--- src/rtl/instr_halfword_assembler_pkg.sv ---
// Shared types and encoding helpers for the instruction halfword assembler.
// Holds the halfword/instruction widths, the position of the group field in
// hw0, and the group -> length mapping used to size each instruction.
package instr_halfword_assembler_pkg;

    localparam int HW_WIDTH           = 16;
    localparam int INSTR_MAX_HW       = 3;
    localparam int INSTR_WIDTH        = HW_WIDTH * INSTR_MAX_HW;
    localparam int HW0_ENC_GROUP_HIGH = 15;
    localparam int HW0_ENC_GROUP_LOW  = 14;

    typedef logic [HW_WIDTH-1:0]    hw_t;
    typedef logic [INSTR_WIDTH-1:0] instr_t;
    typedef logic [1:0]             instr_len_t;

    typedef enum logic [1:0] {
        GROUP_0 = 2'd0,
        GROUP_1 = 2'd1,
        GROUP_2 = 2'd2,
        GROUP_3 = 2'd3
    } instr_group_t;

    // Every group encoding is legal, so the mapping is total.
    function automatic instr_len_t instr_len_from_group(instr_group_t group);
        instr_len_t len;
        case (group)
            GROUP_0: len = 2'd1;
            GROUP_1: len = 2'd2;
            GROUP_2: len = 2'd2;
            GROUP_3: len = 2'd3;
            default: len = 2'd1;
        endcase
        return len;
    endfunction

endpackage

--- src/rtl/instr_halfword_assembler_if.sv ---
// Bus between instruction memory / decoder and the halfword assembler.
// Carries the redirect (flush, flush_pc), the halfword input handshake
// (in_hw, in_valid, in_ready) and the assembled instruction output handshake
// (out_instr, out_len, out_pc, out_valid, out_ready).
//   master : the surrounding fetch environment (drives halfwords, consumes out_*)
//   slave  : the assembler itself
interface instr_halfword_assembler_if #(
    parameter int ADDR_WIDTH = 32
);
    import instr_halfword_assembler_pkg::*;

    logic                  flush;
    logic [ADDR_WIDTH-1:0] flush_pc;
    hw_t                   in_hw;
    logic                  in_valid;
    logic                  in_ready;
    instr_t                out_instr;
    instr_len_t            out_len;
    logic [ADDR_WIDTH-1:0] out_pc;
    logic                  out_valid;
    logic                  out_ready;

    modport master (
        output flush, flush_pc, in_hw, in_valid, out_ready,
        input  in_ready, out_instr, out_len, out_pc, out_valid
    );

    modport slave (
        input  flush, flush_pc, in_hw, in_valid, out_ready,
        output in_ready, out_instr, out_len, out_pc, out_valid
    );

endinterface

--- src/rtl/instr_halfword_assembler.sv ---
// Instruction halfword assembler: gathers 16-bit halfwords into one
// variable-length instruction (1..3 halfwords, length from the hw0 group
// field) and presents it zero-filled as {hw0,hw1,hw2} with its PC and length.
// Ports:
//   clk  - single clock, all state on rising edge
//   rst  - synchronous active-high reset
//   bus  - slave side of instr_halfword_assembler_if (flush/redirect,
//          halfword input handshake, instruction output handshake)
module instr_halfword_assembler
    import instr_halfword_assembler_pkg::*;
#(
    parameter int                    ADDR_WIDTH = 32,
    parameter logic [ADDR_WIDTH-1:0] RESET_PC   = '0
) (
    input  logic                        clk,
    input  logic                        rst,
    instr_halfword_assembler_if.slave   bus
);

    hw_t                   hw_buf_q [INSTR_MAX_HW];
    hw_t                   hw_buf_d [INSTR_MAX_HW];
    logic [1:0]            cnt_q,       cnt_d;
    logic [ADDR_WIDTH-1:0] cur_pc_q,    cur_pc_d;
    instr_t                out_instr_q, out_instr_d;
    instr_len_t            out_len_q,   out_len_d;
    logic [ADDR_WIDTH-1:0] out_pc_q,    out_pc_d;
    logic                  out_valid_q, out_valid_d;

    instr_group_t group;
    instr_len_t   need;
    logic         complete;
    logic         xfer;
    logic         in_ready;
    logic         accept;

    // Length is only ever derived from the halfword sitting in slot 0.
    assign group    = instr_group_t'(hw_buf_q[0][HW0_ENC_GROUP_HIGH:HW0_ENC_GROUP_LOW]);
    assign need     = instr_len_from_group(group);
    assign complete = (cnt_q != 2'd0) && (cnt_q == need);
    assign xfer     = complete && (!out_valid_q || bus.out_ready);
    // Combinational through out_ready on purpose: a draining output frees the
    // buffer in the same cycle, which is what sustains one halfword per cycle.
    assign in_ready = !bus.flush && (!complete || xfer);
    assign accept   = bus.in_valid && in_ready;

    always_comb begin
        hw_buf_d    = hw_buf_q;
        cnt_d       = cnt_q;
        cur_pc_d    = cur_pc_q;
        out_instr_d = out_instr_q;
        out_len_d   = out_len_q;
        out_pc_d    = out_pc_q;
        out_valid_d = out_valid_q;

        if (bus.flush) begin
            cnt_d       = 2'd0;
            out_valid_d = 1'b0;
            cur_pc_d    = bus.flush_pc;
        end else begin
            if (xfer) begin
                for (int i = 0; i < INSTR_MAX_HW; i++) begin
                    out_instr_d[(INSTR_MAX_HW-1-i)*HW_WIDTH +: HW_WIDTH] =
                        (i < int'(need)) ? hw_buf_q[i] : '0;
                end
                out_len_d   = need;
                out_pc_d    = cur_pc_q;
                out_valid_d = 1'b1;
                cur_pc_d    = cur_pc_q + {{(ADDR_WIDTH-3){1'b0}}, need, 1'b0};
                cnt_d       = 2'd0;
            end else if (out_valid_q && bus.out_ready) begin
                out_valid_d = 1'b0;
            end

            if (accept) begin
                if (xfer) begin
                    hw_buf_d[0] = bus.in_hw;
                    cnt_d       = 2'd1;
                end else begin
                    case (cnt_q)
                        2'd0:    hw_buf_d[0] = bus.in_hw;
                        2'd1:    hw_buf_d[1] = bus.in_hw;
                        default: hw_buf_d[2] = bus.in_hw;
                    endcase
                    cnt_d = cnt_q + 2'd1;
                end
            end
        end
    end

    always_ff @(posedge clk) begin
        if (rst) begin
            hw_buf_q    <= '{default: '0};
            cnt_q       <= 2'd0;
            cur_pc_q    <= RESET_PC;
            out_instr_q <= '0;
            out_len_q   <= '0;
            out_pc_q    <= '0;
            out_valid_q <= 1'b0;
        end else begin
            hw_buf_q    <= hw_buf_d;
            cnt_q       <= cnt_d;
            cur_pc_q    <= cur_pc_d;
            out_instr_q <= out_instr_d;
            out_len_q   <= out_len_d;
            out_pc_q    <= out_pc_d;
            out_valid_q <= out_valid_d;
        end
    end

    assign bus.in_ready  = in_ready;
    assign bus.out_instr = out_instr_q;
    assign bus.out_len   = out_len_q;
    assign bus.out_pc    = out_pc_q;
    assign bus.out_valid = out_valid_q;

endmodule

--- src/flat_wrapper.sv ---
// flat-port wrapper written by rule: the top's interface ports become plain ports
module instr_halfword_assembler_flat import instr_halfword_assembler_pkg::*;
#(
    parameter int                    ADDR_WIDTH = 32,
    parameter logic [ADDR_WIDTH-1:0] RESET_PC   = '0
)
  (clk, rst, bus_flush, bus_flush_pc, bus_in_hw, bus_in_valid, bus_out_ready, bus_in_ready, bus_out_instr, bus_out_len, bus_out_pc, bus_out_valid);
  instr_halfword_assembler_if #(.ADDR_WIDTH(ADDR_WIDTH)) bus_i ();
  input  logic clk;
  input  logic rst;
  input wire logic [$bits(bus_i.flush)-1:0] bus_flush;
  input wire logic [$bits(bus_i.flush_pc)-1:0] bus_flush_pc;
  input wire logic [$bits(bus_i.in_hw)-1:0] bus_in_hw;
  input wire logic [$bits(bus_i.in_valid)-1:0] bus_in_valid;
  input wire logic [$bits(bus_i.out_ready)-1:0] bus_out_ready;
  output wire logic [$bits(bus_i.in_ready)-1:0] bus_in_ready;
  output wire logic [$bits(bus_i.out_instr)-1:0] bus_out_instr;
  output wire logic [$bits(bus_i.out_len)-1:0] bus_out_len;
  output wire logic [$bits(bus_i.out_pc)-1:0] bus_out_pc;
  output wire logic [$bits(bus_i.out_valid)-1:0] bus_out_valid;
  assign bus_i.flush = bus_flush;
  assign bus_i.flush_pc = bus_flush_pc;
  assign bus_i.in_hw = bus_in_hw;
  assign bus_i.in_valid = bus_in_valid;
  assign bus_i.out_ready = bus_out_ready;
  assign bus_in_ready = bus_i.in_ready;
  assign bus_out_instr = bus_i.out_instr;
  assign bus_out_len = bus_i.out_len;
  assign bus_out_pc = bus_i.out_pc;
  assign bus_out_valid = bus_i.out_valid;
  instr_halfword_assembler #(.ADDR_WIDTH(ADDR_WIDTH), .RESET_PC(RESET_PC)) u_core (.clk(clk), .rst(rst), .bus(bus_i));
endmodule
--- config.mk ---
export PLATFORM = ihp-sg13g2
export DESIGN_NAME = instr_halfword_assembler_flat
export DESIGN_NICKNAME = d
export VERILOG_FILES = /design/src/rtl/instr_halfword_assembler_pkg.sv /design/src/rtl/instr_halfword_assembler_if.sv /design/src/rtl/instr_halfword_assembler.sv /design/src/flat_wrapper.sv
export SDC_FILE = /design/constraint.sdc
export NUM_CORES = 1
export LEC_CHECK = 0
export BUFFER_PORTS_ARGS = -buffer_cell sg13g2_buf_2
export CORE_UTILIZATION = 40
export CTS_CLUSTER_SIZE = 4
export DETAILED_ROUTE_END_ITERATION = 7
export GPL_TIMING_DRIVEN = 0
export PLACE_DENSITY_LB_ADDON = 0.25
export SLEW_MARGIN = 20
export SYNTH_ARGS = -nofsm -noshare
export SYNTH_HDL_FRONTEND = slang
export SYNTH_SLANG_ARGS = --single-unit
--- constraint.sdc ---
create_clock -name clk -period 1.35 [get_ports clk]
set_input_delay 0.27 -clock clk [delete_from_list [all_inputs] [get_ports clk]]
set_output_delay 0.27 -clock clk [all_outputs]
set_load 0.05 [all_outputs]
======== Word-level counts from Yosys, hierarchy flattened ========
Cells that the tools add are included.
word-level totals
  register bits ........................... 165
  bits of input ports ..................... 53
  output and inout bits ................... 84
  logic and storage cells ................. 59
operators by class
  add/sub/neg operators ................... 2
  order comparisons ....................... 3
  equal/unequal tests ..................... 5
  muxes and demuxes ....................... 13
  bitwise logic cells ..................... 3
  reductions and logical operators ........ 24
operator list
  cell                                                                  count
  16-bit 2-to-1 mux                                                     5
  32-bit 2-to-1 mux                                                     2
  32-bit by 3-bit adder with 32-bit output                              1
  2-bit nonzero test                                                    5
  4-bit AND reduction                                                   2
  2-bit 2-to-1 mux                                                      3
  2-bit case mux with 3 select lines                                    1
  2-bit OR reduction                                                    3
  1-bit logical AND                                                     5
  2-bit by 1-bit == test with 1-bit output (second input constant)      2
  2-bit == test (second input constant)                                 2
  2-bit zero test                                                       2
  1-bit by 2-bit < comparator with 1-bit output (first input constant)  2
  1-bit zero test                                                       3
  1-bit inverter                                                        3
  3-bit AND reduction                                                   1
  2-bit by 1-bit adder with 2-bit output (second input constant)        1
  2-bit == test                                                         1
  1-bit logical OR                                                      2
  2-bit < comparator (first input constant)                             1
  1-bit 2-to-1 mux                                                      2
  2-bit AND reduction                                                   1

======== Logic depth before layout (Yosys ltp) ========
Gate-level depths: netlist of the first run.
  depth after elaboration ................. 10
  mapped depth ............................ 9
  depth with buffers taken out ............ 5

======== Worst setup path after synthesis of the first run ========
No wires, ideal clock.
  path type ............................... register to register
  from .................................... register u_core.hw_buf_q (netlist bit u_core.group[0])
  to ...................................... register u_core.hw_buf_q[37] (netlist name)
  setup time .............................. 0.122 ns
  data arrival time ....................... 1.164 ns
  setup slack ............................. 0.064 ns
  stages on the path, launching flop included .. 10
  clock period less this slack ............ 1.286 ns
  path through ............................ dfrbpq_1 -> buf_8 -> nor2b_1 -> a22oi_1 -> buf_4 -> a21o_1 -> a21oi_1 -> buf_2 -> buf_4 -> mux2_1
between the ends
  longest elaborated chain between the ends .. 10
  elaborated cells on any way between the ends .. 16
  classes of those cells .................. eq/ne: 4; mux: 2; reduce/logical: 10
ends and longest elaborated chain
  element                                                                    line                                                            source
  start: declaration                                                         instr_halfword_assembler.sv:20                                  hw_t hw_buf_q [INSTR_MAX_HW];
  start signal: assignment                                                   instr_halfword_assembler.sv:100                                 hw_buf_q <= hw_buf_d;
  2-bit by 1-bit == test with 1-bit output or 2-bit == test (tied branches)  instr_halfword_assembler_pkg.sv:26                              case (group)
  2-bit OR reduction (no line)                                               n/a
  2-bit case mux with 3 select lines *                                       instr_halfword_assembler_pkg.sv:26
  2-bit == test *                                                            instr_halfword_assembler.sv:39                                  assign complete = (cnt_q != 2'd0) && (cnt_q == need);
  1-bit logical AND *                                                        instr_halfword_assembler.sv:39
  1-bit zero test or 1-bit logical AND (tied branches)                       instr_halfword_assembler.sv:43, instr_halfword_assembler.sv:40
  1-bit logical OR                                                           instr_halfword_assembler.sv:43                                  assign in_ready = !bus.flush && (!complete || xfer);
  1-bit logical AND                                                          instr_halfword_assembler.sv:43
  1-bit logical AND                                                          instr_halfword_assembler.sv:44                                  assign accept = bus.in_valid && in_ready;
  3-bit AND reduction (no line)                                              n/a
Every way passes the cells marked *; elsewhere a longest branch is shown, timed or not.
A chain may end at the register's enable or synchronous reset.

======== Final worst setup path of the first run ========
  from .................................... register u_core.cnt_q[1]
  to ...................................... register u_core.out_instr_q[27] (netlist: u_core.bus.out_instr[27])
between the ends
  longest elaborated chain between the ends .. 4
  elaborated cells on any way between the ends .. 5
  classes of those cells .................. eq/ne: 1; reduce/logical: 4
ends and longest elaborated chain
  element                                              line                             source
  start: declaration                                   instr_halfword_assembler.sv:22   logic [1:0] cnt_q, cnt_d;
  start signal: assignment                             instr_halfword_assembler.sv:101  cnt_q <= cnt_d;
  2-bit == test or 2-bit nonzero test (tied branches)  instr_halfword_assembler.sv:39
  1-bit logical AND *                                  instr_halfword_assembler.sv:39
  1-bit logical AND *                                  instr_halfword_assembler.sv:40   assign xfer = complete && (!out_valid_q || bus.out_ready);
  2-bit AND reduction (no line) *                      n/a
  end signal: assignment                               instr_halfword_assembler.sv:103  out_instr_q <= out_instr_d;
  end: declaration                                     instr_halfword_assembler.sv:24   instr_t out_instr_q, out_instr_d;
Marks and branches as above.

==> results.py, run 1 <==
metrics = {
    "placement": {
        "port_buffers": 134,
        "place_congestion": 0.492,
        "placedCellCount": 1230,
        "dpl.hpwl_um": 26700,
        "place_ws_ps": -830,
    },
    "timing": {
        "post-route-period-util_pct": 110,
        "slew_headroom_pct": 88.6,
        "clock_skew_ps": 8.91,
        "setup_tns_ps": -9920,
        "setup_viol_count_final": 128,
        "fmax_ghz": 0.670,
        "slew_violations": 0,
        "holdWs_ps": 89.8,
        "min_period_ps": 1490,
        "setup_slack_ps": -142,
        "hold_violations": 0,
        "rsz0062_at_grt": "true",
        "tightest_slew_ps": 286,
        "drv_fanout": 1,
    },
    "detailed_routing": {
        "wl_metal2_um": 19800,
        "drt-total-wl_um": 36900,
        "wl_per_cell_um": 27.6,
        "vias_per_cell": 5.54,
        "maxUsedRoutingLayer": "Metal5",
        "antenna_left": 0,
        "dr.pass1.iters": 4,
        "route.detailed.drc": 0,
        "route.metal3.wl_um": 16300,
        "vias": 7419,
        "wl_metal4_um": 755,
        "drt_iter0_drc": 365,
    },
    "yosys": {
        "yosys_warnings": 1,
        "ys_seq_area_share_pct": 53.9,
        "ys_types": 33,
        "synth_cells": 876,
        "synth.avg_cell_area_sq_um": 17.1,
        "ys_seq_elements": 165,
        "synth_area_sq_um": 15000,
        "synthFlopType": "dfrbpq_1",
    },
    "power": {
        "ir_drop_v": 0.0216,
        "powerDensity_nw_per_um2": 565,
        "power.leakage_uw": 1.07,
    },
    "job": {
        "drv_cap": 0,
    },
    "worst_setup_path": {
        "critical_path_arrival_ps": 1730,
        "crit_path_start_kind": "flip-flop",
        "crit_type": "reg2reg",
        "cp-end-kind": "flip-flop",
        "rr_worst_depth": 13,
        "reg2reg_slack_ps": -140,
        "reg2reg_to": "u_core.bus.out_instr[27]$_SDFFE_PP0P_",
        "crit_fanout": 8,
        "critPathRequiredTime_ps": 1590,
        "worstReg2RegStart": "u_core.cnt_q[1]$_SDFFE_PP0P_",
    },
    "cts": {
        "numClockSinks": 165,
        "htreeDepth": 5,
        "clock_path_buffers": 3,
        "cts_tree": "done",
        "cts_root_buf": "buf_8",
        "cts.clk_slew.worst_paths_ps": 30,
        "cts_buffers": 49,
        "clkLatencyLatePin_ps": 380,
    },
    "status": {
        "outcome": "finished, violations left",
        "violations": "max-fanout violations, negative setup slack",
    },
    "finish": {
        "n_fill_cell": 1817,
        "diodes": 0,
        "area_growth_pct": 50.5,
        "layout.nets": 1389,
        "drive_above_1_share_pct": 32.4,
        "layoutNonFillerInstCount": 1339,
    },
    "hold_path": {
        "whs_path_depth": 3,
        "hold_start": "bus_flush_pc[6]",
        "hold_end": "u_core.cur_pc_q[6]$_SDFFE_PP0P_",
        "min_path_type": "in2reg",
    },
    "global_route": {
        "track_usage_pct": 9.21,
        "grt_first_pass_wirelength_um": 54700,
        "antenna_found_initial": 0,
        "grt_pass1_vias": 7671,
        "gr-total-overflow": 0,
        "grt_start_max_net_pins": 17,
    },
    "floorplanning": {
        "die_h_um": 229,
        "start_util_pct": 41.1,
        "n_tap_cell": 0,
        "core_area_sq_um": 36500,
        "dieArea_sq_um": 52200,
        "rows": 50,
        "pin_count": 137,
        "fp.dieW_um": 229,
    },
}
==> through the flow <==
stage	area, sq um	power (uW)	util [%]
after floorplan	16200	7180	-
after global placement	17400	7360	47.7
after detailed placement	17800	7400	48.8
after CTS	21700	12700	59.6
after global routing	22600	13100	61.9
final	22600	12700	61.9
==> critical path, cell delays in order (launching register included) <==
cell and delay [ps]:
dfrbpq_1 170, buf_4 110, and2_1 120, a22oi_1 80, buf_4 100, buf_2 70, buf_2 80, buf_2 90
nor4_2 130, buf_2 150, buf_8 90, buf_8 80, nand2_1 50, o21ai_1 50
==> layout by cell type, fill, tap and decap left out, types with 5 or more instances in the layout <==
cell type	instances
a21o_1	9
a21oi_1	52
a21oi_2	63
a221oi_1	7
and2_1	30
and4_1	27
buf_1	79
buf_16	64
buf_2	159
buf_4	6
buf_8	61
dfrbpq_1	161
inv_1	37
mux2_1	33
nand2_1	58
nand2_2	42
nand2b_1	79
nand3_1	24
nand4_1	6
nor2_1	31
nor2b_1	34
nor3_1	5
nor3_2	5
nor4_2	20
o21ai_1	29
or2_1	23
tiehi	165
==> worst max-delay path by stage <==
stage                                       startpoint                                    end  slack [ps]
after detailed placement  u_core.group[0]$_SDFFE_PP0P_   u_core.bus.out_instr[8]$_SDFFE_PP0P_        -830
after global routing      u_core.group[0]$_SDFFE_PP0P_  u_core.bus.out_instr[27]$_SDFFE_PP0P_        -250
after floorplan           u_core.group[0]$_SDFFE_PP0P_       u_core.hw_buf_q[37]$_SDFFE_PP0P_          60
after global placement                             rst  u_core.bus.out_instr[24]$_SDFFE_PP0P_        -250
final                     u_core.cnt_q[1]$_SDFFE_PP0P_  u_core.bus.out_instr[27]$_SDFFE_PP0P_        -140
after CTS                 u_core.group[0]$_SDFFE_PP0P_                           bus_in_ready        -190
==> Yosys cell counts, types with 19 or more instances <==
library cell | number | area share, %
nand2_1 | 99 | 4.8
nor2_1 | 34 | 1.6
dfrbpq_1 | 165 | 54
or2_1 | 23 | 1.4
nor4_1 | 20 | 1.5
a21oi_1 | 114 | 6.9
and4_1 | 27 | 2.6
nor2b_1 | 37 | 2.2
o21ai_1 | 29 | 1.8
buf_1 | 38 | 1.8
nand3_1 | 24 | 1.5
buf_2 | 19 | 1.2
and2_1 | 30 | 1.8
mux2_1 | 33 | 4.0
inv_1 | 33 | 1.2
nand2b_1 | 80 | 4.8
==> what timing repair did <==
item,CTS,global route
pin swaps,81,66
gates resized for setup,255,103
setup buffers,44,28
hold buffers,0,0
endpoints found under the setup margin,158,160
==> registers in the layout, indices dropped and copies added (netlist names) <==
name,count
u_core.cur_pc_q,32
u_core.bus.out_valid,1
u_core.bus.out_instr,48
u_core.bus.out_len,2
u_core.hw_buf_q,46
u_core.group,2
u_core.bus.out_pc,32
u_core.cnt_q,2
==> report_power, final <==
part,total [uW],internal [uW],switching (uW)
Clock,5180,3520,1660
Combinational,755,358,397
Sequential,6810,6740,62.7
Total,12700,10600,2120
==> final cells by class <==
| type | instances | area, sq um | share of cell area, % |
|---|---|---|---|
| plain buffers | 72 | 1410 | 6.24 |
| clock buffers | 49 | 1500 | 6.67 |
| clock inverters | 5 | 27.2 | 0.121 |
| inverters | 33 | 181 | 0.804 |
| multi-input cells | 602 | 6620 | 29.3 |
| flip-flops and latches | 165 | 8090 | 35.9 |
| tie cells | 165 | 1200 | 5.31 |
| repair buffers | 248 | 3530 | 15.7 |
==> kinds of logic (layout without fill, tap and decap cells) <==
logic type                count (synthesis)  count (layout)  synth area share (%)
AOI/OAI and AO/OA                       163             163                  10.4
buffers and inverters                   108             407                  6.54
muxes                                    33              33                  4.00
other                                     1             165                0.0484
and+or+nand+nor                         401             401                  24.6
xor gates and xnor gates                  5               5                 0.484
DFF                                     165             165                  53.9
==> metal layers <==
layer   vias up  GRT usage (%)
Metal1     3854              -
Metal2     3397           22.7
Metal3      162           14.9
Metal4        6              0
Metal5        -              0
Power figures use the tool's default switching activity.
==> inputs of run 2 (changes only) <==
--- a/config.mk
+++ b/config.mk
@@ -6,7 +6,7 @@
 export NUM_CORES = 1
 export LEC_CHECK = 0
 export BUFFER_PORTS_ARGS = -buffer_cell sg13g2_buf_2
-export CORE_UTILIZATION = 40
+export CORE_UTILIZATION = 35
 export CTS_CLUSTER_SIZE = 4
 export DETAILED_ROUTE_END_ITERATION = 7
 export GPL_TIMING_DRIVEN = 0
==> results.py, run 2 (synthesized netlist as in run 1, its figures left out) <==
metrics = {
    "worst_setup_path": {
        "crit_type": "reg2out",
        "crit_path_start_kind": "flip-flop",
        "critPathSlowestCell": "dfrbpq_2",
        "critical_path_buf_inv_count": 3,
        "critPathRequiredTime_ps": 1080,
        "critical_path_arrival_ps": 1260,
        "crit_fanout": 4,
        "cp.depth": 7,
        "cp_slowest_stage_delay_ps": 190,
        "crit_chain": "buf_2, xnor2_1, a22oi_1, buf_4, a21oi_2, nor2_2, buf_8",
        "path_delay_family": "buffers and inverters",
        "rr_worst_depth": 12,
        "cp-end-kind": "output port",
    },
    "detailed_routing": {
        "drt-total-wl_um": 37100,
        "route.detailed.drc": 0,
        "dr.pass1.iters": 4,
        "vias_per_cell": 5.40,
        "drt_iter0_drc": 336,
        "antenna_left": 0,
        "wl_metal4_um": 1200,
        "vias": 7251,
        "wl_per_cell_um": 27.6,
        "wl_metal2_um": 18900,
        "route.metal3.wl_um": 16900,
    },
    "timing": {
        "setup_slack_ps": -177,
        "drv_fanout": 1,
        "rsz0062_at_grt": "true",
        "post-route-period-util_pct": 113,
        "min_period_ps": 1530,
        "slew_headroom_pct": 88.0,
        "clock_skew_ps": 25.4,
        "hold_violations": 0,
        "slew_violations": 0,
        "setup_viol_count_final": 107,
        "fmax_ghz": 0.655,
        "tightest_slew_ps": 301,
    },
    "power": {
        "power_frac_comb_pct": 5.9,
        "clkPwrFrac_pct": 40.7,
        "power.leakage_uw": 1.42,
        "swShare_pct": 16.6,
        "ir_drop_v": 0.0155,
        "finalPower_uw": 12700,
        "seq_power_share_pct": 53.4,
        "power.internal_uw": 10600,
        "powerDensity_nw_per_um2": 565,
        "p_switching_uw": 2120,
    },
    "global_route": {
        "grt_pass1_vias": 7613,
        "track_usage_pct": 8.15,
        "antenna_found_initial": 0,
        "grt_first_pass_wirelength_um": 54100,
        "gr-total-overflow": 0,
        "grt_start_max_net_pins": 17,
    },
    "cts": {
        "cts_tree": "done",
        "cts_root_buf": "buf_8",
        "numClockSinks": 165,
        "cts.clk_slew.worst_paths_ps": 30,
        "clock_path_buffers": 3,
        "cts_buffers": 49,
        "htreeDepth": 5,
        "holdBufCountCts": 0,
        "clkLatencyLatePin_ps": 380,
    },
    "placement": {
        "placedCellCount": 1230,
        "place_congestion": 0.491,
        "dpl.hpwl_um": 27400,
        "port_buffers": 134,
        "place_ws_ps": -867,
    },
    "hold_path": {
        "min_path_type": "in2reg",
        "whs_path_depth": 3,
    },
    "floorplanning": {
        "dieArea_sq_um": 58500,
        "start_util_pct": 35.6,
        "die_h_um": 242,
        "rows": 54,
        "pin_count": 137,
        "n_tap_cell": 0,
        "core_area_sq_um": 42100,
        "fp.dieW_um": 242,
    },
    "finish": {
        "largest_reg_flops": 48,
        "layoutNonFillerInstCount": 1342,
        "area_growth_pct": 50.6,
        "layout_commonest_cell": "tiehi",
        "layout.nets": 1392,
        "diodes": 0,
        "drive_above_1_share_pct": 31.8,
        "final_cell_mix": "tiehi (165), dfrbpq_1 (162), buf_2 (152)",
        "utilization_pct": 53.6,
    },
    "job": {
        "drv_cap": 0,
    },
    "status": {
        "outcome": "finished, violations left",
        "violations": "max-fanout violations, negative setup slack",
    },
}
-- run 2: final timing paths --
check                                   start                               endpoint  slack [ps]
min                          bus_flush_pc[12]       u_core.cur_pc_q[12]$_SDFFE_PP0P_          70
min reg2reg  u_core.hw_buf_q[25]$_SDFFE_PP0P_  u_core.bus.out_instr[25]$_SDFFE_PP0P_         280
max              u_core.group[0]$_SDFFE_PP0P_                           bus_in_ready        -180
max reg2reg      u_core.group[0]$_SDFFE_PP0P_       u_core.cur_pc_q[21]$_SDFFE_PP0P_        -120
-- run 2: cell type report --
class | count | area, sq um
Buffer | 70 | 1360
Clock buffer | 49 | 1500
Clock inverter | 5 | 27.2
Fill cell | 2305 | 19600
Inverter | 33 | 180
Multi-Input combinational cell | 602 | 6620
Sequential cell | 165 | 8090
Tie cell | 165 | 1200
Timing Repair Buffer | 253 | 3590
-- run 2: what timing repair did --
| action | CTS | global route |
|---|---|---|
| setup buffers | 27 | 39 |
| setup endpoints to repair | 158 | 156 |
| pin swaps | 74 | 53 |
| gates resized for setup | 205 | 138 |
-- run 2: power by group through the flow --
stage          sequential [uW]  clock (uW)  combinational [uW]
6_report                  6810        5190                 753
5_1_grt                   6810        5490                 823
4_1_cts                   6800        5250                 667
3_5_place_dp              6850           0                 551
3_3_place_gp              6850           0                 520
2_1_floorplan             6850           0                 334
-- run 2: routing by layer --
layer | global-route usage (%) | part of all wire, %
Metal5 | 0 | 0.19
Metal4 | 0.0897 | 3.2
Metal3 | 13.8 | 46
Metal2 | 19.2 | 51
-- run 2: per-stage QoR --
stage / TNS [ps] / area [sq um] / hold slack, ps
6_report: -7340 / 22600 / 74.5
5_1_grt: -20280 / 22600 / 32.7
4_1_cts: -10840 / 21100 / 43.1
3_5_place_dp: -84740 / 17800 / 276
3_3_place_gp: -13960 / 17400 / 278
2_1_floorplan: 0 / 16200 / 263
-- run 2: worst register-to-register path, stage by stage (launching register included) --
cell	delay [ps]
dfrbpq_2	190
buf_2	80
xnor2_1	90
buf_2	100
nand2_2	60
a221oi_1	140
buf_2	140
buf_8	90
buf_16	70
buf_16	70
buf_16	70
a21oi_2	50
nor4_2	160
==> inputs of run 3 (changes only) <==
--- a/config.mk
+++ b/config.mk
@@ -5,6 +5,7 @@
 export SDC_FILE = /design/constraint.sdc
 export NUM_CORES = 1
 export LEC_CHECK = 0
+export ABC_AREA = 1
 export BUFFER_PORTS_ARGS = -buffer_cell sg13g2_buf_2
 export CORE_UTILIZATION = 35
 export CTS_CLUSTER_SIZE = 4
==> constraint.sdc (replaced) <==
create_clock -name clk -period 1.8 [get_ports clk]
set_input_delay 0.36 -clock clk [delete_from_list [all_inputs] [get_ports clk]]
set_output_delay 0.36 -clock clk [all_outputs]
set_load 0.005 [all_outputs]
==> results.py, run 3 <==
metrics = {
    "worst_setup_path": {
        "worstReg2RegStart": "u_core.group[0]$_SDFFE_PP0P_",
        "crit_type": "reg2reg",
        "reg2reg_slack_ps": -420,
        "rr_worst_depth": 20,
        "reg2reg_to": "u_core.cur_pc_q[31]$_SDFFE_PP0P_",
        "critical_path_arrival_ps": 2460,
        "critPathRequiredTime_ps": 2050,
        "crit_fanout": 7,
        "crit_path_start_kind": "flip-flop",
        "cp-end-kind": "flip-flop",
    },
    "yosys": {
        "synth_commonest_cells": "dfrbpq_1 (165), a21oi_1 (146), inv_1 (101)",
        "synth.top_cell.area_share_pct": 59.9,
        "synth_comb_area_leader": "compound AO/OA/AOI/OAI gates",
        "synthFlopType": "dfrbpq_1",
        "synthMuxAreaShare_pct": 0,
        "ys_types": 25,
        "ys_seq_area_share_pct": 59.9,
        "yosys_warnings": 1,
        "synth-xor-area-share_pct": 0.753,
        "yosys.area.top_type": "dfrbpq_1",
        "ys_top_cells_by_area": "dfrbpq_1 (60%), a21oi_1 (9.8%), o21ai_1 (6.7%), inv_1 (4.1%), a22oi_1 (3.5%)",
        "yosysMostFrequentCell": "dfrbpq_1",
        "synth_cells": 814,
        "synthSimpleGateAreaFrac_pct": 11.8,
        "ys_seq_elements": 165,
        "synth_area_sq_um": 13500,
        "synth.avg_cell_area_sq_um": 16.6,
        "synth_compound_area_share_pct": 20.3,
    },
    "power": {
        "finalPower_uw": 9410,
        "power.leakage_uw": 1.30,
        "ir_drop_v": 0.00950,
        "powerDensity_nw_per_um2": 510,
    },
    "timing": {
        "hold_violations": 0,
        "slew_violations": 0,
        "post-route-period-util_pct": 123,
        "clock_skew_ps": 4.02,
        "setup_slack_ps": -417,
        "holdWs_ps": 177,
        "drv_fanout": 1,
        "tightest_slew_ps": 268,
        "setup_viol_count_final": 82,
        "rsz0062_at_grt": "true",
        "min_period_ps": 2220,
        "slew_headroom_pct": 89.3,
        "fmax_ghz": 0.451,
    },
    "global_route": {
        "grt_start_max_net_pins": 17,
        "use_metal3_pct": 13.1,
        "grt_util_metal2_pct": 21.3,
        "gr-usage-metal4_pct": 0.0486,
        "antenna_found_initial": 0,
        "grt_first_pass_wirelength_um": 50600,
        "gr-total-overflow": 0,
        "grt_pass1_vias": 6959,
        "top_usage_layer": "Metal2",
        "track_usage_pct": 8.40,
    },
    "detailed_routing": {
        "antenna_left": 0,
        "dr.pass1.iters": 5,
        "drt_iter0_drc": 340,
        "vias": 6901,
        "vias_per_cell": 5.46,
        "route.detailed.drc": 0,
        "wl_per_cell_um": 27.4,
        "drt-total-wl_um": 34600,
    },
    "cts": {
        "cts_root_buf": "buf_8",
        "cts_tree": "done",
        "cts_buffers": 49,
        "numClockSinks": 165,
        "holdBufCountCts": 0,
        "clock_path_buffers": 3,
        "cts.clk_slew.worst_paths_ps": 30,
        "clkLatencyLatePin_ps": 370,
        "htreeDepth": 5,
    },
    "finish": {
        "diodes": 0,
        "area_growth_pct": 36.6,
        "layout.nets": 1314,
        "largest_reg_flops": 48,
        "final_cell_mix": "tiehi (165), dfrbpq_1 (163), buf_2 (159)",
        "drive_above_1_share_pct": 20.6,
        "layout_commonest_cell": "tiehi",
    },
    "hold_path": {
        "whs_path_depth": 3,
        "min_path_type": "in2reg",
        "hold_end": "u_core.hw_buf_q[3]$_SDFFE_PP0P_",
        "hold_start": "bus_in_hw[3]",
    },
    "floorplanning": {
        "pin_count": 137,
        "core_area_sq_um": 37800,
        "n_tap_cell": 0,
        "rows": 51,
        "die_h_um": 231,
        "dieArea_sq_um": 53500,
        "start_util_pct": 35.8,
        "fp.dieW_um": 231,
    },
    "placement": {
        "dpl.hpwl_um": 27100,
        "port_buffers": 134,
        "place_congestion": 0.512,
    },
    "status": {
        "violations": "max-fanout violations, negative setup slack",
        "outcome": "finished, violations left",
    },
    "job": {
        "drv_cap": 0,
    },
}
## run 3: cell count changes after synthesis, sizes merged, moves of 27 or more
cell / previous run / this run
inv: 33 / 101
and4: 27 / 0
a21oi: 115 / 146
and2: 30 / 1
nand2: 100 / 65
nand2b: 80 / 3
a22oi: 3 / 44
o21ai: 29 / 100
mux2: 33 / 0
nor2b: 38 / 8
## run 3: final cells by class
class | instances | area (sq um)
Multi-Input combinational cell | 489 | 4520
Buffer | 58 | 428
Tie cell | 165 | 1200
Clock buffer | 50 | 1510
Fill cell | 2253 | 19300
Timing Repair Buffer | 232 | 2110
Sequential cell | 165 | 8090
Inverter | 101 | 561
Clock inverter | 5 | 27.2
## run 3: worst max-delay path by stage
| stage | slack, ps | cells past startpoint | start | end |
|---|---|---|---|---|
| after CTS | -450 | 19 | u_core.group[0]$_SDFFE_PP0P_ | u_core.cur_pc_q[31]$_SDFFE_PP0P_ |
| final | -420 | 20 | u_core.group[0]$_SDFFE_PP0P_ | u_core.cur_pc_q[31]$_SDFFE_PP0P_ |
| after global placement | -850 | 15 | u_core.group[1]$_SDFFE_PP0P_ | u_core.cur_pc_q[28]$_SDFFE_PP0P_ |
| after global routing | -560 | 20 | u_core.group[0]$_SDFFE_PP0P_ | u_core.cur_pc_q[29]$_SDFFE_PP0P_ |
| after floorplan | -400 | 17 | u_core.group[1]$_SDFFE_PP0P_ | u_core.cur_pc_q[31]$_SDFFE_PP0P_ |
| after detailed placement | -880 | 17 | u_core.group[1]$_SDFFE_PP0P_ | u_core.cur_pc_q[31]$_SDFFE_PP0P_ |
## run 3: through the flow
step / setup TNS, ps / instances / utilization (%) / area (sq um) / setup WS (ps)
2_1_floorplan: -3260 / 978 / - / 14700 / -395
3_5_place_dp: -27850 / 1166 / 43.2 / 16300 / -879
3_3_place_gp: -13230 / 1112 / 42.2 / 15900 / -849
4_1_cts: -11220 / 1256 / 48.4 / 18300 / -451
5_1_grt: -27030 / 1265 / 48.9 / 18400 / -564
6_report: -11550 / 1265 / 48.9 / 18400 / -417
## run 3: kinds of logic (layout without fill, tap and decap cells)
| family | count (synthesis) | in the layout |
|---|---|---|
| other | 1 | 165 |
| flip-flops | 165 | 165 |
| AO/OA/AOI/OAI | 292 | 292 |
| buffers and inverters | 159 | 446 |
| XOR/XNOR | 7 | 7 |
| AND/OR/NAND/NOR | 190 | 190 |
## run 3: report_power, final
part           switching [uW]  internal, uW  total, uW
sequential               39.1          5080       5120
combinational             267           136        404
clock                    1230          2650       3880
total                    1540          7870       9410
## run 3: critical path: stages, from the launching register on
cell,delay (ps)
dfrbpq_2,190
xor2_1,130
nor2_2,100
nand2_2,60
nand2_2,50
nand4_1,140
buf_2,120
nor3_2,80
nand4_1,160
nor3_2,120
nand4_1,120
buf_4,120
nor2_2,60
nand3_1,80
buf_4,100
nor3_2,90
buf_8,110
nand3_1,70
nand2_1,50
nor2b_2,110
nor2_2,30
## run 3: routing by layer
metal / up-vias / routed length (um)
Metal1: 3626 / -
Metal2: 3149 / 18900
Metal3: 126 / 15000
Metal4: 0 / 745
Metal5: - / 0
## run 3: what timing repair did
item                       CTS  global route
setup buffers               37            14
gates resized for setup     37            32
setup endpoints to repair   98           146
pin swaps                   16            15
gates cloned                 0             0
